Note: the PDK is modified. The flow below ran on IHP SG13G2 with a modified .lib file, in which the cells' delays, pin capacitances and power were randomly rescaled. The results are therefore not those of the original IHP SG13G2. The other PDK files (.lef, .gds, wire RC) are unchanged.

File: src/rtl/gin_pe_input_fifo.sv
// gin_pe_input_fifo
// Receive-side buffer between a GIN multicast controller and the PE
// scratchpad loader. Words forwarded by the controller are captured into a
// small register array. They are presented to the PE through a
// first-word-fall-through valid/ready port.
//
// Handshake semantics (both ports):
//   A transfer happens at a rising edge of link_clk exactly when the
//   sender's valid/enable and the receiver's ready are both high in the
//   cycle before that edge. A sender holds its word stable until the
//   transfer. Ready never depends combinationally on the partner's valid.
//   Upstream:   enable_in (valid) / ready_out (ready), word on data_in.
//   Downstream: valid_out (valid) / ready_in (ready), word on data_out.

module gin_pe_input_fifo #(
    parameter int DATA_WIDTH = 64,
    parameter int DEPTH      = 4,
    parameter int CNT_WIDTH  = $clog2(DEPTH) + 1
) (
    input  logic                  link_clk,
    input  logic                  reset,
    input  logic [DATA_WIDTH-1:0] data_in,
    input  logic                  enable_in,
    output logic                  ready_out,
    output logic [DATA_WIDTH-1:0] data_out,
    output logic                  valid_out,
    input  logic                  ready_in,
    output logic [CNT_WIDTH-1:0]  count,
    output logic                  overflow_err
);

    localparam int PTR_WIDTH = $clog2(DEPTH);
    localparam logic [CNT_WIDTH-1:0] FULL_COUNT = CNT_WIDTH'(DEPTH);
    localparam logic [CNT_WIDTH-1:0] ONE_COUNT  = CNT_WIDTH'(1);
    localparam logic [PTR_WIDTH-1:0] ONE_PTR    = PTR_WIDTH'(1);

    // Storage and bookkeeping state. The array itself is never reset.
    logic [DATA_WIDTH-1:0] mem [DEPTH];
    logic [PTR_WIDTH-1:0]  wr_ptr;
    logic [PTR_WIDTH-1:0]  rd_ptr;
    logic [CNT_WIDTH-1:0]  count_q;
    logic                  overflow_q;

    // Qualified transfer strobes for this cycle.
    logic wr_en;
    logic rd_en;
    logic overflow_hit;

    // Flags derived purely from the registered occupancy. A read in a full
    // cycle does not open a slot until the next cycle, so there is no
    // write-through path from ready_in to ready_out.
    always_comb begin
        ready_out = (count_q != FULL_COUNT);
        valid_out = (count_q != '0);
    end

    // Transfer qualification. An enable while full is dropped and only
    // raises the sticky error; an empty queue ignores ready_in.
    always_comb begin
        wr_en        = enable_in & ready_out;
        rd_en        = valid_out & ready_in;
        overflow_hit = enable_in & ~ready_out;
    end

    // Head word presented to the PE; forced to zero while the queue is
    // empty so stale array contents never appear on the bus.
    always_comb begin
        data_out = '0;
        if (valid_out) begin
            data_out = mem[rd_ptr];
        end
    end

    always_comb begin
        count        = count_q;
        overflow_err = overflow_q;
    end

    // Array write: capture the upstream word at the write pointer.
    always_ff @(posedge link_clk) begin
        if (wr_en) begin
            mem[wr_ptr] <= data_in;
        end
    end

    // Write pointer: advances on every accepted word, wraps modulo DEPTH.
    always_ff @(posedge link_clk or negedge reset) begin
        if (!reset) begin
            wr_ptr <= '0;
        end else if (wr_en) begin
            wr_ptr <= wr_ptr + ONE_PTR;
        end
    end

    // Read pointer: advances on every word taken by the PE, wraps modulo DEPTH.
    always_ff @(posedge link_clk or negedge reset) begin
        if (!reset) begin
            rd_ptr <= '0;
        end else if (rd_en) begin
            rd_ptr <= rd_ptr + ONE_PTR;
        end
    end

    // Occupancy: +1 on write only, -1 on read only, unchanged otherwise.
    always_ff @(posedge link_clk or negedge reset) begin
        if (!reset) begin
            count_q <= '0;
        end else begin
            case ({wr_en, rd_en})
                2'b10:   count_q <= count_q + ONE_COUNT;
                2'b01:   count_q <= count_q - ONE_COUNT;
                default: count_q <= count_q;
            endcase
        end
    end

    // Sticky overflow flag: set by any enable while full, cleared only by reset.
    always_ff @(posedge link_clk or negedge reset) begin
        if (!reset) begin
            overflow_q <= 1'b0;
        end else if (overflow_hit) begin
            overflow_q <= 1'b1;
        end
    end

endmodule

File: config.mk
export PLATFORM = ihp-sg13g2
export DESIGN_NAME = gin_pe_input_fifo
export DESIGN_NICKNAME = d
export VERILOG_FILES = /design/src/rtl/gin_pe_input_fifo.sv
export SDC_FILE = /design/constraint.sdc
export NUM_CORES = 1
export LEC_CHECK = 0
export BUFFER_PORTS_ARGS = -buffer_cell sg13g2_buf_2
export CORE_UTILIZATION = 45
export DETAILED_ROUTE_END_ITERATION = 7
export LIB_FILES = /design/modified/sg13g2_stdcell_typ_1p20V_25C.lib
export PLACE_DENSITY = 0.76
export SLEW_MARGIN = 20
export SYNTH_ARGS = -nofsm -noshare
export SYNTH_HDL_FRONTEND = slang
export SYNTH_SLANG_ARGS = --single-unit
File: constraint.sdc
create_clock -name link_clk -period 4.1 [get_ports link_clk]
set_clock_uncertainty 0.2 [all_clocks]
set_input_delay 0.41 -clock link_clk [delete_from_list [all_inputs] [get_ports link_clk]]
set_output_delay 0.41 -clock link_clk [all_outputs]
set_load 0.005 [all_outputs]
File: ihp-sg13g2_excerpts/config.mk
# From ihp-sg13g2/config.mk (excerpt)
# The design's config.mk overrides what is set with ?=.
export DONT_USE_CELLS += \
sg13g2_lgcp_1 \
sg13g2_sighold \
sg13g2_slgcp_1 \
sg13g2_dfrbp_2
export IO_PLACER_V ?= Metal2
export IO_PLACER_H ?= Metal3
export CORE_MARGIN ?= 17.5
export PLACE_DENSITY ?= 0.65
export MIN_ROUTING_LAYER    ?= Metal2
export MAX_ROUTING_LAYER    ?= Metal5
File: ihp-sg13g2_excerpts/tech.lef
# From ihp-sg13g2/lef/sg13g2_tech.lef (excerpt)
LAYER Metal1
  TYPE ROUTING ;
  DIRECTION HORIZONTAL ;
  PITCH 0.42 ;
  WIDTH 0.16 ;
END Metal1
LAYER Metal2
  TYPE ROUTING ;
  DIRECTION VERTICAL ;
  PITCH 0.48 ;
  WIDTH 0.20 ;
END Metal2
LAYER Metal3
  TYPE ROUTING ;
  DIRECTION HORIZONTAL ;
  PITCH 0.42 ;
  WIDTH 0.20 ;
END Metal3
LAYER Metal4
  TYPE ROUTING ;
  DIRECTION VERTICAL ;
  PITCH 0.48 ;
  WIDTH 0.20 ;
END Metal4
LAYER Metal5
  TYPE ROUTING ;
  DIRECTION HORIZONTAL ;
  PITCH 0.42 ;
  WIDTH 0.20 ;
END Metal5
# From ihp-sg13g2/lef/sg13g2_stdcell.lef (excerpt)
SITE CoreSite
  CLASS CORE ;
  SIZE 0.48 BY 3.78 ;
END CoreSite
File: ihp-sg13g2_excerpts/setRC.tcl
# From ihp-sg13g2/setRC.tcl (excerpt)
# Resistance in kohm and capacitance in pF, per um of wire. Final timing uses extracted values instead.
set_layer_rc -layer Metal2 -resistance 2.53519E-03 -capacitance 1.69121E-04
set_layer_rc -layer Metal3 -resistance 1.54329E-03 -capacitance 1.82832E-04
set_layer_rc -layer Metal4 -resistance 6.31424E-04 -capacitance 1.66454E-04
set_layer_rc -layer Metal5 -resistance 6.84051E-04 -capacitance 8.57431E-05
set_wire_rc -signal -resistance 2.07259E-03 -capacitance 1.73072E-04
set_wire_rc -clock -resistance 2.48603E-03 -capacitance 1.44812E-04
File: ihp-sg13g2_excerpts/modified/cells.lib
/* Modified .lib (not the original IHP SG13G2 values) */
/* Excerpt of the modified library that the flow read. It holds, for a selection of cell families,
   the type with the most total area after synthesis of the first run. Some cells of the worst setup
   path after synthesis of the first run are included. Delay tables are given for some arcs of that
   path, cut to the rows and columns near its slews and loads. Of an arc's conditions, only those
   that set its delay on the path are kept. The other tables are samples, cut to their first index
   points. Everything else is left out. */
/* /design/modified/sg13g2_stdcell_typ_1p20V_25C.lib (modified) */
library (sg13g2_stdcell_typ_1p20V_25C) {
  delay_model : table_lookup;
  capacitive_load_unit (1,pf);
  leakage_power_unit : "1pW";
  time_unit : "1ns";
  voltage_unit : "1V";
  nom_voltage : 1.2;
  power_lut_template (POWER_7x7ds1) {
    variable_1 : input_transition_time;
    variable_2 : total_output_net_capacitance;
  }
  lu_table_template (TIMING_DELAY_7x7ds1) {
    variable_1 : input_net_transition;
    variable_2 : total_output_net_capacitance;
  }
  power_lut_template (passive_POWER_7x1ds1) {
    variable_1 : input_transition_time;
  }
  cell (sg13g2_a21oi_1) {
    area : 9.072;
    cell_leakage_power : 170.571;
    pin (Y) {
      direction : "output";
      function : "!((A1*A2)+B1)";
      timing () {
        related_pin : "A1";
        timing_sense : negative_unate;
        timing_type : combinational;
        cell_rise (TIMING_DELAY_7x7ds1) {
          index_1 ("0.0186, 0.0966");
          index_2 ("0.001, 0.0234, 0.039");
          values ( \
            "0.0440956, 0.167981, 0.252612", \
            "0.0682889, 0.198492, 0.283522" \
          );
        }
      }
    }
    pin (A1) {
      direction : "input";
      capacitance : 0.00331531;
      rise_capacitance : 0.00328451;
      fall_capacitance : 0.00334611;
    }
    pin (A2) {
      direction : "input";
      capacitance : 0.00335444;
      rise_capacitance : 0.0034054;
      fall_capacitance : 0.00330348;
    }
    pin (B1) {
      direction : "input";
      capacitance : 0.00316612;
      rise_capacitance : 0.00324368;
      fall_capacitance : 0.00308857;
    }
  }
  cell (sg13g2_and2_2) {
    area : 10.8864;
    pin (X) {
      direction : "output";
      function : "(A*B)";
      timing () {
        related_pin : "B";
        timing_sense : positive_unate;
        timing_type : combinational;
        cell_fall (TIMING_DELAY_7x7ds1) {
          index_1 ("0.0186, 0.0966");
          index_2 ("0.001, 0.0468");
          values ( \
            "0.0707721, 0.132212", \
            "0.108439, 0.170704" \
          );
        }
      }
    }
    pin (A) {
      direction : "input";
      capacitance : 0.00231016;
      rise_capacitance : 0.0023138;
      fall_capacitance : 0.00230651;
    }
    pin (B) {
      direction : "input";
      capacitance : 0.00232343;
      rise_capacitance : 0.00237638;
      fall_capacitance : 0.00227048;
    }
  }
  cell (sg13g2_and4_1) {
    area : 14.5152;
    cell_leakage_power : 271.917;
    pin (X) {
      direction : "output";
      function : "(A*B*C*D)";
    }
    pin (A) {
      direction : "input";
      capacitance : 0.00215649;
      rise_capacitance : 0.00214432;
      fall_capacitance : 0.00216866;
    }
    pin (B) {
      direction : "input";
      capacitance : 0.00227117;
      rise_capacitance : 0.00230254;
      fall_capacitance : 0.00223979;
    }
    pin (C) {
      direction : "input";
      capacitance : 0.00226698;
      rise_capacitance : 0.00230682;
      fall_capacitance : 0.00222714;
    }
    pin (D) {
      direction : "input";
      capacitance : 0.00227423;
      rise_capacitance : 0.00232266;
      fall_capacitance : 0.00222579;
    }
  }
  cell (sg13g2_buf_16) {
    area : 45.36;
    cell_leakage_power : 2036.52;
    pin (X) {
      direction : "output";
      function : "A";
      timing () {
        related_pin : "A";
        timing_sense : positive_unate;
        timing_type : combinational;
        cell_rise (TIMING_DELAY_7x7ds1) {
          index_1 ("0.0186, 0.0966, 0.174");
          index_2 ("0.001, 0.3744, 0.624");
          values ( \
            "0.0598875, 0.139038, 0.186183", \
            "0.100163, 0.18059, 0.227636", \
            "0.126288, 0.208873, 0.25571" \
          );
        }
      }
    }
    pin (A) {
      direction : "input";
      capacitance : 0.0180729;
      rise_capacitance : 0.0183759;
      fall_capacitance : 0.0177698;
    }
  }
  cell (sg13g2_buf_8) {
    area : 23.5872;
    pin (X) {
      direction : "output";
      function : "A";
      timing () {
        related_pin : "A";
        timing_sense : positive_unate;
        timing_type : combinational;
        cell_rise (TIMING_DELAY_7x7ds1) {
          index_1 ("0.0966, 0.174, 0.3294");
          index_2 ("0.001, 0.1872");
          values ( \
            "0.100236, 0.179434", \
            "0.126555, 0.207854", \
            "0.164613, 0.250687" \
          );
        }
      }
    }
    pin (A) {
      direction : "input";
      capacitance : 0.00907973;
      rise_capacitance : 0.00923138;
      fall_capacitance : 0.00892808;
    }
  }
  cell (sg13g2_dfrbpq_1) {
    area : 48.9888;
    cell_leakage_power : 1174.19;
    pin (Q) {
      direction : "output";
      function : "IQ";
      timing () {
        related_pin : "CLK";
        timing_sense : non_unate;
        timing_type : rising_edge;
        cell_rise (TIMING_DELAY_7x7ds1) {
          index_1 ("0.0186, 0.0966, 0.174");
          index_2 ("0.001, 0.0234, 0.039");
          values ( \
            "0.24072, 0.341196, 0.407903", \
            "0.29858, 0.399941, 0.466826", \
            "0.33811, 0.439285, 0.506153" \
          );
        }
      }
    }
    pin (CLK) {
      direction : "input";
      capacitance : 0.00312974;
      rise_capacitance : 0.00335537;
      fall_capacitance : 0.0028665;
      internal_power () {
        rise_power (passive_POWER_7x1ds1) {
          index_1 ("0.0186, 0.0966");
          values ( \
            "0.0110468, 0.0106605" \
          );
        }
      }
    }
    pin (D) {
      direction : "input";
      capacitance : 0.00160417;
      rise_capacitance : 0.00159277;
      fall_capacitance : 0.00161558;
    }
    pin (RESET_B) {
      direction : "input";
      capacitance : 0.00574793;
      rise_capacitance : 0.00575915;
      fall_capacitance : 0.00573857;
    }
    ff (IQ,IQN) {
      clear : "RESET_B'";
      clocked_on : "CLK";
      next_state : "D";
    }
  }
  cell (sg13g2_inv_1) {
    area : 5.4432;
    cell_leakage_power : 87.5744;
    pin (Y) {
      direction : "output";
      function : "!(A)";
      timing () {
        related_pin : "A";
        timing_sense : negative_unate;
        timing_type : combinational;
        cell_rise (TIMING_DELAY_7x7ds1) {
          index_1 ("0.0186, 0.0966");
          index_2 ("0.001, 0.0234");
          values ( \
            "0.0199478, 0.08235", \
            "0.0386384, 0.123558" \
          );
        }
      }
    }
    pin (A) {
      direction : "input";
      capacitance : 0.00326889;
      rise_capacitance : 0.00332789;
      fall_capacitance : 0.00320991;
    }
  }
  cell (sg13g2_mux2_1) {
    area : 18.144;
    cell_leakage_power : 440.947;
    pin (X) {
      direction : "output";
      function : "(!S*A0)+(S*A1)";
      timing () {
        related_pin : "S";
        timing_sense : negative_unate;
        timing_type : combinational;
        when : "(A0 * !A1)";
        cell_fall (TIMING_DELAY_7x7ds1) {
          index_1 ("0.0186, 0.0966");
          index_2 ("0.001, 0.0234");
          values ( \
            "0.230088, 0.339775", \
            "0.285507, 0.395075" \
          );
        }
      }
      internal_power () {
        related_pin : "S";
        rise_power (POWER_7x7ds1) {
          index_1 ("0.0186, 0.0966, 0.174");
          index_2 ("0.001, 0.0234, 0.039");
          values ( \
            "0.0137967, 0.0143752, 0.014417", \
            "0.0136579, 0.014207, 0.0142958", \
            "0.0136104, 0.014052, 0.0141456" \
          );
        }
      }
    }
    pin (A0) {
      direction : "input";
      capacitance : 0.00330885;
      rise_capacitance : 0.00335938;
      fall_capacitance : 0.00325832;
    }
    pin (A1) {
      direction : "input";
      capacitance : 0.00343269;
      rise_capacitance : 0.00348301;
      fall_capacitance : 0.00338236;
    }
    pin (S) {
      direction : "input";
      capacitance : 0.00600987;
      rise_capacitance : 0.00606494;
      fall_capacitance : 0.0059548;
    }
  }
  cell (sg13g2_nand2_1) {
    area : 7.2576;
    cell_leakage_power : 151.929;
    pin (Y) {
      direction : "output";
      function : "!(A*B)";
      timing () {
        related_pin : "A";
        timing_sense : negative_unate;
        timing_type : combinational;
        cell_rise (TIMING_DELAY_7x7ds1) {
          index_1 ("0.0186, 0.0966, 0.174");
          index_2 ("0.001, 0.0234");
          values ( \
            "0.0236267, 0.0903347", \
            "0.0454538, 0.134694", \
            "0.0563465, 0.16984" \
          );
        }
      }
    }
    pin (A) {
      direction : "input";
      capacitance : 0.00279935;
      rise_capacitance : 0.00283981;
      fall_capacitance : 0.00275889;
    }
    pin (B) {
      direction : "input";
      capacitance : 0.00288878;
      rise_capacitance : 0.00300315;
      fall_capacitance : 0.00277439;
    }
  }
  cell (sg13g2_nor2b_1) {
    area : 9.072;
    cell_leakage_power : 248.793;
    pin (Y) {
      direction : "output";
      function : "!(A+!B_N)";
      internal_power () {
        related_pin : "B_N";
        rise_power (POWER_7x7ds1) {
          index_1 ("0.0186, 0.0966");
          index_2 ("0.001, 0.0234");
          values ( \
            "0.00414755, 0.00430654", \
            "0.00405284, 0.00425635" \
          );
        }
      }
    }
    pin (A) {
      direction : "input";
      capacitance : 0.00277731;
      rise_capacitance : 0.00284751;
      fall_capacitance : 0.0027071;
    }
    pin (B_N) {
      direction : "input";
      capacitance : 0.00215263;
      rise_capacitance : 0.00218132;
      fall_capacitance : 0.00212395;
    }
  }
  cell (sg13g2_nor4_2) {
    area : 21.7728;
    pin (Y) {
      direction : "output";
      function : "!(A+B+C+D)";
      timing () {
        related_pin : "D";
        timing_sense : negative_unate;
        timing_type : combinational;
        cell_rise (TIMING_DELAY_7x7ds1) {
          index_1 ("0.0186, 0.0966, 0.174");
          index_2 ("0.001, 0.0468");
          values ( \
            "0.111456, 0.608446", \
            "0.154902, 0.6543", \
            "0.186894, 0.703176" \
          );
        }
      }
    }
    pin (A) {
      direction : "input";
      capacitance : 0.00547094;
      rise_capacitance : 0.00540773;
      fall_capacitance : 0.00553413;
    }
    pin (B) {
      direction : "input";
      capacitance : 0.0054313;
      rise_capacitance : 0.00541482;
      fall_capacitance : 0.00544778;
    }
    pin (C) {
      direction : "input";
      capacitance : 0.00538846;
      rise_capacitance : 0.00541514;
      fall_capacitance : 0.00536177;
    }
    pin (D) {
      direction : "input";
      capacitance : 0.00525727;
      rise_capacitance : 0.00543275;
      fall_capacitance : 0.0050818;
    }
  }
  cell (sg13g2_o21ai_1) {
    area : 9.072;
    cell_leakage_power : 250.747;
    pin (Y) {
      direction : "output";
      function : "!((A1+A2)*B1)";
      timing () {
        related_pin : "A1";
        timing_sense : negative_unate;
        timing_type : combinational;
        cell_rise (TIMING_DELAY_7x7ds1) {
          index_1 ("0.0186, 0.0966");
          index_2 ("0.001, 0.0234");
          values ( \
            "0.0962518, 0.322023", \
            "0.137302, 0.368686" \
          );
        }
      }
    }
    pin (A1) {
      direction : "input";
      capacitance : 0.00407958;
      rise_capacitance : 0.00419166;
      fall_capacitance : 0.00396749;
    }
    pin (A2) {
      direction : "input";
      capacitance : 0.00404213;
      rise_capacitance : 0.00426832;
      fall_capacitance : 0.00381593;
    }
    pin (B1) {
      direction : "input";
      capacitance : 0.00388365;
      rise_capacitance : 0.00399254;
      fall_capacitance : 0.00377476;
    }
  }
  cell (sg13g2_tiehi) {
    area : 7.2576;
    cell_leakage_power : 105.1;
    pin (L_HI) {
      direction : "output";
      function : "1";
    }
  }
  cell (sg13g2_xnor2_1) {
    area : 14.5152;
    cell_leakage_power : 377.848;
    pin (Y) {
      direction : "output";
      function : "!(A^B)";
      timing () {
        related_pin : "A";
        timing_sense : non_unate;
        timing_type : combinational;
        cell_rise (TIMING_DELAY_7x7ds1) {
          index_1 ("0.0186, 0.0966");
          index_2 ("0.001, 0.0234");
          values ( \
            "0.0522203, 0.178958", \
            "0.0786603, 0.20984" \
          );
        }
      }
    }
    pin (A) {
      direction : "input";
      capacitance : 0.00708346;
      rise_capacitance : 0.00712527;
      fall_capacitance : 0.00704164;
    }
    pin (B) {
      direction : "input";
      capacitance : 0.00641127;
      rise_capacitance : 0.00643811;
      fall_capacitance : 0.00638443;
    }
  }
}
# results with the modified .lib
======== Word-level counts from Yosys, hierarchy flattened ========
Memories as Yosys holds them, arrays and structs flattened.
Cells that the tools add are included.
word-level totals
  register bits ........................... 8
  RAM bits ................................ 256
  logic and storage cells ................. 22
  memories kept ........................... 1
memories
  memory  depth  width  read ports  clocked after Yosys merged registers in  wr ports  line  RTL
  mem     4      64     1           0                                        1         38    logic [DATA_WIDTH-1:0] mem [DEPTH];
operators by class
  add/subtract/negate cells ............... 4
  eq/ne operators ......................... 3
  mux-type cells .......................... 4
  bitwise gates (word level) .............. 4
  reductions and logical operators ........ 2
operators with widths
  operator               number
  $mux W64               1
  $pmux W3 S2            1
  $add A2 B1 Y2 const B  2
  $add A3 B1 Y3 const B  1
  $and A1 B1 Y1          3
  $ne A3 B3 Y1 const B   1
  $reduce_bool A3 Y1     1
  $sub A3 B1 Y3 const B  1
  $eq A2 B1 Y1 const B   1
  $eq A2 B2 Y1 const B   1
  $mux W1                2
  $reduce_bool A2 Y1     1
  $not A1 Y1             1

======== Longest topological paths before layout ========
Gate-level depths: netlist of the first run.
  word-level depth ........................ 4
  mapped depth ............................ 8
  mapped depth without buffers ............ 5

======== Worst setup path before layout of the first run ========
OpenSTA, ideal clock, no wires.
  path type ............................... reg-to-reg
  start ................................... register count_q[0] (netlist: count[0])
  end ..................................... memory mem[0][0]
  data arrival time ....................... 1465 ps
  required time ........................... 3700 ps
  slack ................................... 2235 ps
  cell stages (with the launch flop) ...... 9
  path buffers ............................ 4
  path through ............................ dfrbpq_1 > buf_16 > nor2_2 > and2_2 > buf_8 > nor4_2 > buf_8 > buf_16 > mux2_1
on the way
  cells in the longest elaborated chain, start to end .. 4
ends and longest elaborated chain
  what                           line  RTL
  from (decl)                    41    logic [CNT_WIDTH-1:0] count_q;
  from (signal assigned)         110   2'b10: count_q <= count_q + ONE_COUNT;
  from (signal assigned)         111   2'b01: count_q <= count_q - ONE_COUNT;
  from (signal assigned)         112   default: count_q <= count_q;
  $ne A3 B3 Y1                   53    ready_out = (count_q != FULL_COUNT);
  $and A1 B1 Y1                  60    wr_en = enable_in & ready_out;
  $mux W1                        81    if (wr_en) begin
  $mux W1 (implied by the code)  82    mem[wr_ptr] <= data_in;
  to (decl)                      38
Every way passes these cells.

======== Worst setup path after layout of the first run ========
  start ................................... register count_q[0] (netlist: count[0])
  end ..................................... output port data_out[0]
on the way
  cells in the longest elaborated chain, start to end .. 2
ends and longest elaborated chain
  what                line  RTL
  $reduce_bool A3 Y1  54    valid_out = (count_q != '0);
  $mux W64            69    if (valid_out) begin
  to (decl)           25    output logic [DATA_WIDTH-1:0] data_out,
Every way passes these cells.

======== The excerpt's cells in the synthesized netlist of the first run ========
cells by type
  library cell      number  area (um^2)
  dfrbpq_1          264     12933.0
  mux2_1            253     4590.4
  nor2b_1           67      607.8
  buf_16            13      589.7
  buf_8             15      353.8
  nand2_1           6       43.5
  xnor2_1           3       43.5
  a21oi_1           3       27.2
  nor4_2            1       21.8
  o21ai_1           2       18.1
  inv_1             3       16.3
  and4_1            1       14.5
  and2_2            1       10.9
  tiehi             1       7.3
  other types (17)  113     3002.8
  all cells         746     22280.8

======== Slew, load and delay along the worst setup path after synthesis of the first run ========
OpenSTA, ideal clock, no wires.
start of the path
  path type ............................... reg-to-reg
  clock arrival at the launching flip-flop .. 0.0000 ns
arc by arc
  library cell  timing arc  transitions   input transition (ns)  load (pF)  arc delay (ns)  output arrival (ns)
  dfrbpq_1      CLK to Q    rise to rise  0.0000                 0.0234     0.3271          0.3271
  buf_16        A to X      rise to rise  0.1587                 0.0354     0.1287          0.4558
  nor2_2        A to Y      rise to fall  0.0315                 0.0089     0.0685          0.5243
  and2_2        B to X      fall to fall  0.0486                 0.0089     0.0959          0.6202
  buf_8         A to X      fall to fall  0.0290                 0.0168     0.0787          0.6989
  nor4_2        D to Y      fall to rise  0.0238                 0.0092     0.2037          0.9026
  buf_8         A to X      rise to rise  0.2619                 0.1345     0.2083          1.1109
  buf_16        A to X      rise to rise  0.0906                 0.0606     0.1099          1.2208
  mux2_1        S to X      rise to fall  0.0342                 0.0016     0.2442          1.4650
end of the path
  data arrival time ....................... 1.4650 ns
  required time ........................... 3.7005 ns
  slack ................................... 2.2355 ns

# results with the modified .lib
==> impl_metrics.env, run 1 <==
export IMPL_setup_tns_ps=0
export IMPL_ir_drop_v=0.00519
export IMPL_drt_antenna_violating_nets=0
export IMPL_cp_start_kind="flip-flop"
export IMPL_n_antenna_cell=0
export IMPL_die_width_um=258
export IMPL_preCtsSetupSlack_ps=1210
export IMPL_port_buffers=137
export IMPL_finalHoldViolations=0
export IMPL_cts_setup_buffers=0
export IMPL_reg2reg_from="count[0]$_DFFE_PN0P_"
export IMPL_power_density_nw_per_um2=470
export IMPL_worst_hold_path_endpoint="mem[1][58]$_DFFE_PP_"
export IMPL_slew_headroom=0.601
export IMPL_worst_slack_ps=977
export IMPL_grt_pass1_wl_um=56900
export IMPL_hold_buffers=0
export IMPL_p_leak_nw=2890
export IMPL_grt_setup_unrepaired="false"
export IMPL_antenna_found_initial=0
export IMPL_status="finished clean"
export IMPL_power_share_clock=0.193
export IMPL_synth_most_common_cell="dfrbpq_1"
export IMPL_synthCells=746
export IMPL_worstSetupPathType="flip-flop to output port"
export IMPL_numCtsBuffers=42
export IMPL_fin_nets=1276
export IMPL_crit_chain="buf_1, nor3_2, buf_1, buf_1, nor2b_1, buf_2"
export IMPL_fin_crit_ps=3120
export IMPL_wl_um=36900
export IMPL_finalSetupViolations=0
export IMPL_grtUsageTotal=0.0738
export IMPL_routabilityCongestion=0.508
export IMPL_p_int_mw=9.94
export IMPL_crit_buf_inv=4
export IMPL_critPathCaptureType="output port"
export IMPL_r2r_setup_slack_ps=1280
export IMPL_initial_core_util=0.457
export IMPL_crit_top_cell="buf_1"
export IMPL_drc_errors=0
export IMPL_p_sw_frac=0.210
export IMPL_p_switching_mw=2.65
export IMPL_dr_pass1_iters=4
export IMPL_synthDominantCellAreaShare=0.580
export IMPL_synth_yosys_seq_area_share=0.580
export IMPL_cts_resized=0
export IMPL_place_area_um2=24800
export IMPL_period_share=0.762
export IMPL_wl_metal2_um=20200
export IMPL_final_fill_count=2416
export IMPL_seq_power_share=0.460
export IMPL_critical_path_max_stage_delay_ps=860
export IMPL_synth_flop_cell="dfrbpq_1"
export IMPL_grt_pass1_vias=7760
export IMPL_worstPathMaxFanout=8
export IMPL_drtIter0Drc=225
export IMPL_synthTopCellsByArea="dfrbpq_1 58%, mux2_1 21%, mux4_1 11%"
export IMPL_worst_pin_slew_ps=999
export IMPL_clkLatencyLatePin_ps=340
export IMPL_via_per_inst=5.54
export IMPL_clock_root_buffer="buf_8"
export IMPL_tapCellCount=0
export IMPL_drive_gt1_frac=0.175
export IMPL_dpl_hpwl_um=27800
export IMPL_drv_cap=0
export IMPL_cts_sinks=264
export IMPL_grt_start_max_net_pins=9
export IMPL_dieArea_um2=66300
export IMPL_cp_top_family="simple AND/OR/NAND/NOR gates"
export IMPL_cts_buffer_depth=3
export IMPL_drv_fanout=0
export IMPL_combPwrFrac=0.347
export IMPL_maxSlewViolCount=0
export IMPL_min_path_cells=2
export IMPL_cts_htree_levels=3
export IMPL_hp_class="input port to flip-flop"
export IMPL_ff2ff_path_depth=7
export IMPL_fmax_mhz=320
export IMPL_syn_area_um2=22300
export IMPL_synthDistinctLibCells=31
export IMPL_ys_warn_count=1
export IMPL_regToRegEndpoint="mem[1][23]$_DFFE_PP_"
export IMPL_min_from="data_in[58]"
export IMPL_areaGrowthSynthToFinish_pct=20.3
export IMPL_final_util=0.550
export IMPL_wl_per_cell_um=30.5
export IMPL_cp_data_required_time_ps=3490
export IMPL_vias=6721
export IMPL_synthTopCellsByCount="264 x dfrbpq_1, 253 x mux2_1, 67 x nor2b_1"
export IMPL_worstPathArrival_ps=2510
export IMPL_rows=58
export IMPL_synth_top_area_cell="dfrbpq_1"
export IMPL_overflow=0
export IMPL_io_pins=138
export IMPL_synth_seq_cells=264
export IMPL_die_h_um=258
export IMPL_clkTransAtPathRegs_ps=30
export IMPL_fp_coreArea_um2=48700
export IMPL_route_metal4_wl_um=192
export IMPL_top_layer="Metal4"
export IMPL_cts_tree="built"
export IMPL_dr_wl_metal3_um=16600
export IMPL_avgSynthCellArea_um2=29.9
export IMPL_final_area_um2=26800
export IMPL_slowest_stage="nor3_2"
-- metrics by stage --
stage          power (mW)  hold WS (ps)  cells
2_1_floorplan        9.25           185   1001
3_3_place_gp         10.2           208   1164
3_5_place_dp         10.2           206   1164
4_1_cts              12.7           166   1213
5_1_grt              13.1           154   1213
6_report             12.6           197   1213
-- worst max path at each step --
| stage | startpoint | end | slack, ps | depth (start not counted) |
|---|---|---|---|---|
| 2_1_floorplan | count[0]$_DFFE_PN0P_ | mem[0][0]$_DFFE_PP_ | 2240 | 8 |
| 3_3_place_gp | count[0]$_DFFE_PN0P_ | data_out[5] | 1280 | 6 |
| 3_5_place_dp | enable_in | mem[1][23]$_DFFE_PP_ | 1210 | 8 |
| 4_1_cts | count[0]$_DFFE_PN0P_ | data_out[5] | 830 | 6 |
| 5_1_grt | count[0]$_DFFE_PN0P_ | data_out[46] | 640 | 6 |
| 6_report | count[0]$_DFFE_PN0P_ | data_out[0] | 980 | 6 |
-- area by class of cell --
class | count | area (µm²) | share of cell area
Sequential cell | 264 | 12900 | 0.483
Multi-Input combinational cell | 421 | 8080 | 0.302
Clock buffer | 49 | 2030 | 0.0756
Timing Repair Buffer | 220 | 1880 | 0.0701
Tie cell | 256 | 1860 | 0.0693
Inverter | 3 | 16.3 | 0.000609
-- placed cells by master, fill, tap and decap left out, types with 2 or more instances in the layout --
master	n
dfrbpq_1	264
tiehi	256
mux2_1	253
buf_2	151
buf_1	68
nor2b_1	67
mux4_1	64
buf_16	40
buf_8	9
nand2_1	6
mux2_2	4
inv_1	3
a21oi_1	3
xnor2_1	3
nor3_2	2
o21ai_1	2
nand3_1	2
nor3_1	2
a21o_1	2
-- worst reg2reg max path, delay by kind of cell, from the launching register on --
family          cells  stage delay [ps]
mux                 1              390
buf+inv             3              840
compound gates      1              110
simple gates        2              730
flops               1              340
-- power groups by stage --
stage                     clock, mW  combinational (mW)  sequential, mW
after global routing           2.54                4.67            5.91
after global placement            0                4.35            5.80
after detailed placement          0                4.41            5.84
final                          2.43                4.37            5.80
after floorplan                   0                3.63            5.62
after CTS                      2.45                4.43            5.81
-- state kept, by name, summed over array words and instances (netlist names) --
| name | flops |
|---|---|
| wr_ptr | 2 |
| rd_ptr | 2 |
| count | 3 |
| overflow_err | 1 |
| mem | 256 |
-- cell families after synthesis --
family / count (synthesis) / synth area share
AO/OA/AOI/OAI: 9 / 0.00448
XOR/XNOR: 4 / 0.00261
buffers and inverters: 60 / 0.0564
flip-flops: 264 / 0.580
multiplexers: 321 / 0.319
other: 1 / 0.000326
AND/OR/NAND/NOR: 87 / 0.0366
-- layer usage --
layer	vias to the layer above	global-route usage
Metal5	-	0
Metal1	3675	-
Metal2	3029	0.179
Metal3	17	0.121
Metal4	0	0
No activity file was read; power rests on OpenSTA's default activity.
==> inputs of run 2 (changes only) <==
--- a/config.mk
+++ b/config.mk
@@ -5,11 +5,12 @@
 export SDC_FILE = /design/constraint.sdc
 export NUM_CORES = 1
 export LEC_CHECK = 0
+export ABC_AREA = 1
 export BUFFER_PORTS_ARGS = -buffer_cell sg13g2_buf_2
 export CORE_UTILIZATION = 45
 export DETAILED_ROUTE_END_ITERATION = 7
 export LIB_FILES = /design/modified/sg13g2_stdcell_typ_1p20V_25C.lib
-export PLACE_DENSITY = 0.76
+export PLACE_DENSITY = 0.75
 export SLEW_MARGIN = 20
 export SYNTH_ARGS = -nofsm -noshare
 export SYNTH_HDL_FRONTEND = slang
==> constraint.sdc (replaced) <==
create_clock -name link_clk -period 3.2 [get_ports link_clk]
set_clock_uncertainty 0.2 [all_clocks]
set_input_delay 0.32 -clock link_clk [delete_from_list [all_inputs] [get_ports link_clk]]
set_output_delay 0.32 -clock link_clk [all_outputs]
set_load 0.005 [all_outputs]
# results with the modified .lib
==> run 2 against run 1 <==
  * Synthesized cell count grew 94%
  * Clock power grew 28%
  * Power is 16% higher
  * Hold slack worse by 140 ps
  * Routed wire length rose by 17%
  * Critical path depth increased by 2
  * Count of clock-buffer cells in the layout stayed put
  * Via count rose by 56%
  * Area after synthesis rose by 5.4%
  * Cell count is 60% higher
  * Core utilization decreased by 0.69 points
==> impl_metrics.env, run 2 <==
export IMPL_status="finished clean"
export IMPL_drt_antenna_violating_nets=0
export IMPL_synth_top_area_cell="dfrbpq_1"
export IMPL_cts_tree="built"
export IMPL_synth_comb_area_leader="compound AO/OA/AOI/OAI gates"
export IMPL_critPathCaptureType="output port"
export IMPL_regArea_um2=12900
export IMPL_dr_wl_metal3_um=19000
export IMPL_use_metal4=0
export IMPL_top_register="mem"
export IMPL_synth_xor_area_frac=0.00309
export IMPL_fmax_mhz=404
export IMPL_crit_end="data_out[17]"
export IMPL_finalHoldViolations=0
export IMPL_ys_warn_count=1
export IMPL_tapCellCount=0
export IMPL_gr_usage_metal2=0.203
export IMPL_place_area_um2=26100
export IMPL_dieArea_um2=69400
export IMPL_finalSetupViolations=0
export IMPL_reg2reg_from="count[0]$_DFFE_PN0P_"
export IMPL_period_share=0.774
export IMPL_power_density_nw_per_um2=521
export IMPL_clkLatencyLatePin_ps=330
export IMPL_drv_cap=0
export IMPL_wl_metal2_um=23800
export IMPL_drv_fanout=0
export IMPL_numCtsBuffers=42
export IMPL_synthTopCellsByCount="320 x o21ai_1, 270 x nand2_1, 264 x dfrbpq_1"
export IMPL_avgSynthCellArea_um2=16.3
export IMPL_cts_resized=0
export IMPL_synthDistinctLibCells=18
export IMPL_rows=60
export IMPL_layout_commonest_cell="o21ai_1"
export IMPL_worstPathMaxFanout=7
export IMPL_die_h_um=263
export IMPL_antenna_found_initial=0
export IMPL_drtIter0Drc=356
export IMPL_fin_nets=2007
export IMPL_cp_start_kind="flip-flop"
export IMPL_vias=10500
export IMPL_grt_setup_unrepaired="false"
export IMPL_largest_reg_flops=256
export IMPL_synthCells=1444
export IMPL_synthTopCellsByArea="dfrbpq_1 55%, o21ai_1 12%, nand2_1 8.3%"
export IMPL_synth_seq_cells=264
export IMPL_grt_start_max_net_pins=9
export IMPL_areaGrowthSynthToFinish_pct=19.6
export IMPL_cts_htree_levels=3
export IMPL_cts_buffer_depth=3
export IMPL_grt_pass1_wl_um=68500
export IMPL_cp_data_required_time_ps=2680
export IMPL_worstSetupPathType="flip-flop to output port"
export IMPL_critical_path_max_stage_delay_ps=350
export IMPL_hp_class="input port to flip-flop"
export IMPL_dr_pass1_iters=4
export IMPL_clock_root_buffer="buf_8"
export IMPL_initial_core_util=0.454
export IMPL_yosys_area_share_simple=0.162
export IMPL_overflow=0
export IMPL_drc_errors=0
export IMPL_synth_yosys_seq_area_share=0.551
export IMPL_fin_crit_ps=2480
export IMPL_route_metal4_wl_um=586
export IMPL_slew_headroom=0.700
export IMPL_worst_pin_slew_ps=753
export IMPL_fp_coreArea_um2=51700
export IMPL_grt_pass1_vias=10800
export IMPL_synthMuxAreaShare=0
export IMPL_wl_um=43400
export IMPL_synth_compound_area_share=0.174
export IMPL_via_per_inst=5.38
export IMPL_crit_chain="inv_1, buf_2, buf_1, buf_1, a21oi_1, o21ai_1, a21oi_1, buf_2"
export IMPL_clkTransAtPathRegs_ps=30
export IMPL_grtUsageTotal=0.0815
export IMPL_final_fill_count=2884
export IMPL_io_pins=138
export IMPL_synthDominantCellAreaShare=0.551
export IMPL_dpl_hpwl_um=33400
export IMPL_cts_sinks=264
export IMPL_synth_flop_cell="dfrbpq_1"
export IMPL_synth_most_common_cell="o21ai_1"
export IMPL_maxSlewViolCount=0
export IMPL_r2r_setup_slack_ps=760
export IMPL_die_width_um=263
export IMPL_cts_setup_buffers=0
export IMPL_top_usage_layer="Metal2"
export IMPL_n_antenna_cell=0
export IMPL_slowest_stage="dfrbpq_1"
export IMPL_startpoint="rd_ptr[0]$_DFFE_PN0P_"
export IMPL_ir_drop_v=0.0115
export IMPL_layout_common_cells="320 x o21ai_1, 270 x nand2_1, 264 x dfrbpq_1"
export IMPL_metal3_usage=0.130
export IMPL_hold_buffers=0
export IMPL_routabilityCongestion=0.500
export IMPL_final_area_um2=28100
export IMPL_worstPathArrival_ps=1960
export IMPL_port_buffers=137
export IMPL_wl_per_cell_um=22.3
export IMPL_drive_gt1_frac=0.105
export IMPL_ff2ff_path_depth=7
export IMPL_setup_tns_ps=0
export IMPL_p_leak_nw=2990
export IMPL_syn_area_um2=23500
export IMPL_regToRegEndpoint="mem[2][16]$_DFFE_PP_"
export IMPL_multi_input_area_um2=7960
[run 2: power by group]
part / switching (mW) / total (mW) / internal [mW]
Sequential: 0.499 / 7.03 / 6.53
Clock: 1.05 / 3.11 / 2.05
Combinational: 2.48 / 4.49 / 2.01
Total: 4.03 / 14.6 / 10.6
[run 2: worst min path at each step]
stage	from	endpoint	slack (ps)	cells after the start
finish	enable_in	overflow_err$_DFFE_PN0P_	60	2
floorplan	overflow_err$_DFFE_PN0P_	overflow_err$_DFFE_PN0P_	180	1
global route	enable_in	overflow_err$_DFFE_PN0P_	30	2
global placement	overflow_err$_DFFE_PN0P_	overflow_err$_DFFE_PN0P_	190	1
detailed placement	overflow_err$_DFFE_PN0P_	overflow_err$_DFFE_PN0P_	200	1
CTS	enable_in	overflow_err$_DFFE_PN0P_	30	2
[run 2: critical path, delay by kind of cell (launching register included)]
family          cells  cell delay (ps)
flops               1              350
compound gates      3              310
buf+inv             5              960
[run 2: layer usage]
layer   vias to the layer above  part of all wire
Metal3                      110              0.44
Metal4                        0             0.014
Metal1                     5646                 -
Metal5                        -                 0
Metal2                     4698              0.55
[run 2: final cells by class]
cell class | instances | share of cell area
flip-flops and latches | 264 | 0.461
multi-input cells | 927 | 0.283
clock buffers | 49 | 0.0722
repair buffers | 308 | 0.0901
inverters | 140 | 0.0276
tie cells | 256 | 0.0662
[run 2: per-stage QoR]
step,power [mW],worst slack (ps),cells,utilization,hold slack [ps]
after global routing,15.5,413,1944,0.543,28.2
final,14.6,723,1944,0.543,61.0
after detailed placement,11.6,715,1895,0.504,203
after global placement,11.4,825,1895,0.504,193
after CTS,14.7,607,1944,0.543,26.6
after floorplan,10.3,1740,1699,-,185
[run 2: kinds of logic (layout without fill, tap and decap cells)]
group | Yosys count | in the layout
other | 1 | 256
flip-flops | 264 | 264
AO/OA/AOI/OAI | 449 | 449
XOR/XNOR | 5 | 5
AND/OR/NAND/NOR | 473 | 473
buffers and inverters | 252 | 497
==> inputs of run 3 (changes only) <==
--- a/config.mk
+++ b/config.mk
@@ -5,12 +5,12 @@
 export SDC_FILE = /design/constraint.sdc
 export NUM_CORES = 1
 export LEC_CHECK = 0
-export ABC_AREA = 1
+export ABC_AREA = 0
 export BUFFER_PORTS_ARGS = -buffer_cell sg13g2_buf_2
 export CORE_UTILIZATION = 45
 export DETAILED_ROUTE_END_ITERATION = 7
 export LIB_FILES = /design/modified/sg13g2_stdcell_typ_1p20V_25C.lib
-export PLACE_DENSITY = 0.75
+export PLACE_DENSITY = 0.78
 export SLEW_MARGIN = 20
 export SYNTH_ARGS = -nofsm -noshare
 export SYNTH_HDL_FRONTEND = slang
==> constraint.sdc (replaced) <==
create_clock -name link_clk -period 2.2 [get_ports link_clk]
set_clock_uncertainty 0.2 [all_clocks]
set_input_delay 0.22 -clock link_clk [delete_from_list [all_inputs] [get_ports link_clk]]
set_output_delay 0.22 -clock link_clk [all_outputs]
set_load 0.005 [all_outputs]
# results with the modified .lib
==> run 3 against run 2 <==
  * Cell count is 35% lower
  * Count of clock-buffer cells in the layout stayed put
  * First-iteration DRC count fell by 42%
  * Register-to-register slack lost 640 ps
  * Combinational power grew 92%
  * Power grew 64%
  * Routed wire length shrank 15%
  * Clock power increased by 45%
  * Setup slack worse by 640 ps
  * Core utilization is 3.6 points higher
  * Flip-flop and latch count did not move
  * Via count shrank 34%
==> impl_metrics.env, run 3 (synthesized netlist as in run 1, its figures left out) <==
export IMPL_worstPathMaxFanout=8
export IMPL_cts_htree_levels=3
export IMPL_dpl_hpwl_um=27400
export IMPL_wl_um=36900
export IMPL_dieArea_um2=66300
export IMPL_drv_fanout=0
export IMPL_layout_common_cells="263 x dfrbpq_1, 256 x tiehi, 253 x mux2_1"
export IMPL_worstSetupPathType="flip-flop to output port"
export IMPL_finalPower_mw=23.9
export IMPL_cp_start_kind="flip-flop"
export IMPL_fin_nets=1336
export IMPL_power_share_clock=0.189
export IMPL_setup_tns_ps=0
export IMPL_final_area_um2=28200
export IMPL_critPathCaptureType="output port"
export IMPL_numCtsBuffers=42
export IMPL_place_area_um2=25300
export IMPL_reg2reg_from="count[0]$_DFFE_PN0P_"
export IMPL_use_metal4=0
export IMPL_wl_per_cell_um=29.0
export IMPL_ir_drop_v=0.00963
export IMPL_gr_usage_metal2=0.180
export IMPL_grt_start_max_net_pins=9
export IMPL_layout_commonest_cell="dfrbpq_1"
export IMPL_grtUsageTotal=0.0730
export IMPL_ff2ff_path_depth=8
export IMPL_port_buffers=137
export IMPL_cp_data_required_time_ps=1780
export IMPL_grt_pass1_wl_um=56500
export IMPL_p_sw_frac=0.209
export IMPL_drt_antenna_violating_nets=0
export IMPL_initial_core_util=0.457
export IMPL_rows=58
export IMPL_p_int_mw=18.9
export IMPL_multi_input_area_um2=8090
export IMPL_seq_power_share=0.450
export IMPL_fin_cells=1273
export IMPL_n_antenna_cell=0
export IMPL_min_from="data_in[59]"
export IMPL_finalSetupViolations=0
export IMPL_drtIter0Drc=207
export IMPL_drive_gt1_frac=0.207
export IMPL_finalHoldWorstSlack_ps=24.9
export IMPL_r2r_setup_slack_ps=120
export IMPL_combPwrFrac=0.361
export IMPL_routabilityCongestion=0.509
export IMPL_via_per_inst=5.40
export IMPL_worst_hold_path_endpoint="mem[0][59]$_DFFE_PP_"
export IMPL_largest_reg_flops=256
export IMPL_p_leak_nw=2790
export IMPL_top_register="mem"
export IMPL_die_h_um=258
export IMPL_dr_pass1_iters=4
export IMPL_overflow=0
export IMPL_worstPathArrival_ps=1690
export IMPL_finalHoldViolations=0
export IMPL_fin_crit_ps=2110
export IMPL_p_switching_mw=5.00
export IMPL_cts_tree="built"
export IMPL_antenna_found_initial=0
export IMPL_drc_errors=0
export IMPL_areaGrowthSynthToFinish_pct=26.6
export IMPL_power_density_nw_per_um2=848
export IMPL_period_share=0.961
export IMPL_metal3_usage=0.118
export IMPL_fmax_mhz=473
export IMPL_top_usage_layer="Metal2"
export IMPL_worst_pin_slew_ps=347
export IMPL_maxSlewViolCount=0
export IMPL_clkTransAtPathRegs_ps=30
export IMPL_place_inst=1174
export IMPL_final_fill_count=2309
export IMPL_regArea_um2=12900
export IMPL_regToRegEndpoint="mem[0][15]$_DFFE_PP_"
export IMPL_cts_sinks=264
export IMPL_cts_buffer_depth=3
export IMPL_hp_class="input port to flip-flop"
export IMPL_io_pins=138
export IMPL_drv_cap=0
export IMPL_die_width_um=258
export IMPL_clkLatencyLatePin_ps=330
export IMPL_grt_pass1_vias=7870
export IMPL_min_path_cells=2
export IMPL_slew_headroom=0.861
export IMPL_fp_coreArea_um2=48700
export IMPL_clock_root_buffer="buf_8"
export IMPL_tapCellCount=0
export IMPL_status="finished clean"
export IMPL_vias=6868
==> run 3: worst max path at each step <==
stage / startpoint / end / slack, ps
final: rd_ptr[0]$_DFFE_PN0P_ / data_out[5] / 90
after global routing: rd_ptr[0]$_DFFE_PN0P_ / data_out[7] / -10
after CTS: rd_ptr[0]$_DFFE_PN0P_ / data_out[7] / 20
after detailed placement: count[0]$_DFFE_PN0P_ / mem[0][15]$_DFFE_PP_ / 130
after global placement: count[0]$_DFFE_PN0P_ / mem[0][12]$_DFFE_PP_ / 180
after floorplan: count[0]$_DFFE_PN0P_ / mem[0][0]$_DFFE_PP_ / 340
==> run 3: metal layers <==
layer	part of all wire	routed length [µm]
Metal2	0.56	20600
Metal3	0.44	16200
Metal4	0.0029	108
Metal5	0	0
==> run 3: through the flow <==
step | utilization | setup slack [ps]
3_5_place_dp | 0.519 | 129
3_3_place_gp | 0.519 | 182
5_1_grt | 0.579 | -14.5
6_report | 0.579 | 86.0
2_1_floorplan | - | 335
4_1_cts | 0.574 | 15.4
==> run 3: power by group through the flow <==
stage,Sequential [mW],Combinational [mW],Clock [mW]
2_1_floorplan,10.5,6.77,0
3_3_place_gp,10.8,8.44,0
3_5_place_dp,10.8,8.52,0
4_1_cts,10.8,8.66,4.56
5_1_grt,11.0,9.21,4.73
6_report,10.8,8.64,4.52
==> run 3: timing repair <==
action / CTS / global route
hold buffers: 37 / 10
pin swaps: 1 / 1
resized for setup: 9 / 16
setup buffers: 2 / 1
endpoints found under the hold margin: 84 / 12
endpoints found under the setup margin: 60 / 36
==> run 3: layout make-up <==
class | count | share of cell area
flip-flops and latches | 264 | 0.458
multi-input cells | 421 | 0.287
repair buffers | 280 | 0.116
clock buffers | 49 | 0.0718
tie cells | 256 | 0.0658
inverters | 3 | 0.000579
==> run 3: worst max-delay path, stage by stage, from the launching register on <==
cell	delay, ps
dfrbpq_2	330
buf_16	120
buf_8	120
buf_2	130
mux4_1	400
nor2b_1	160
buf_2	90
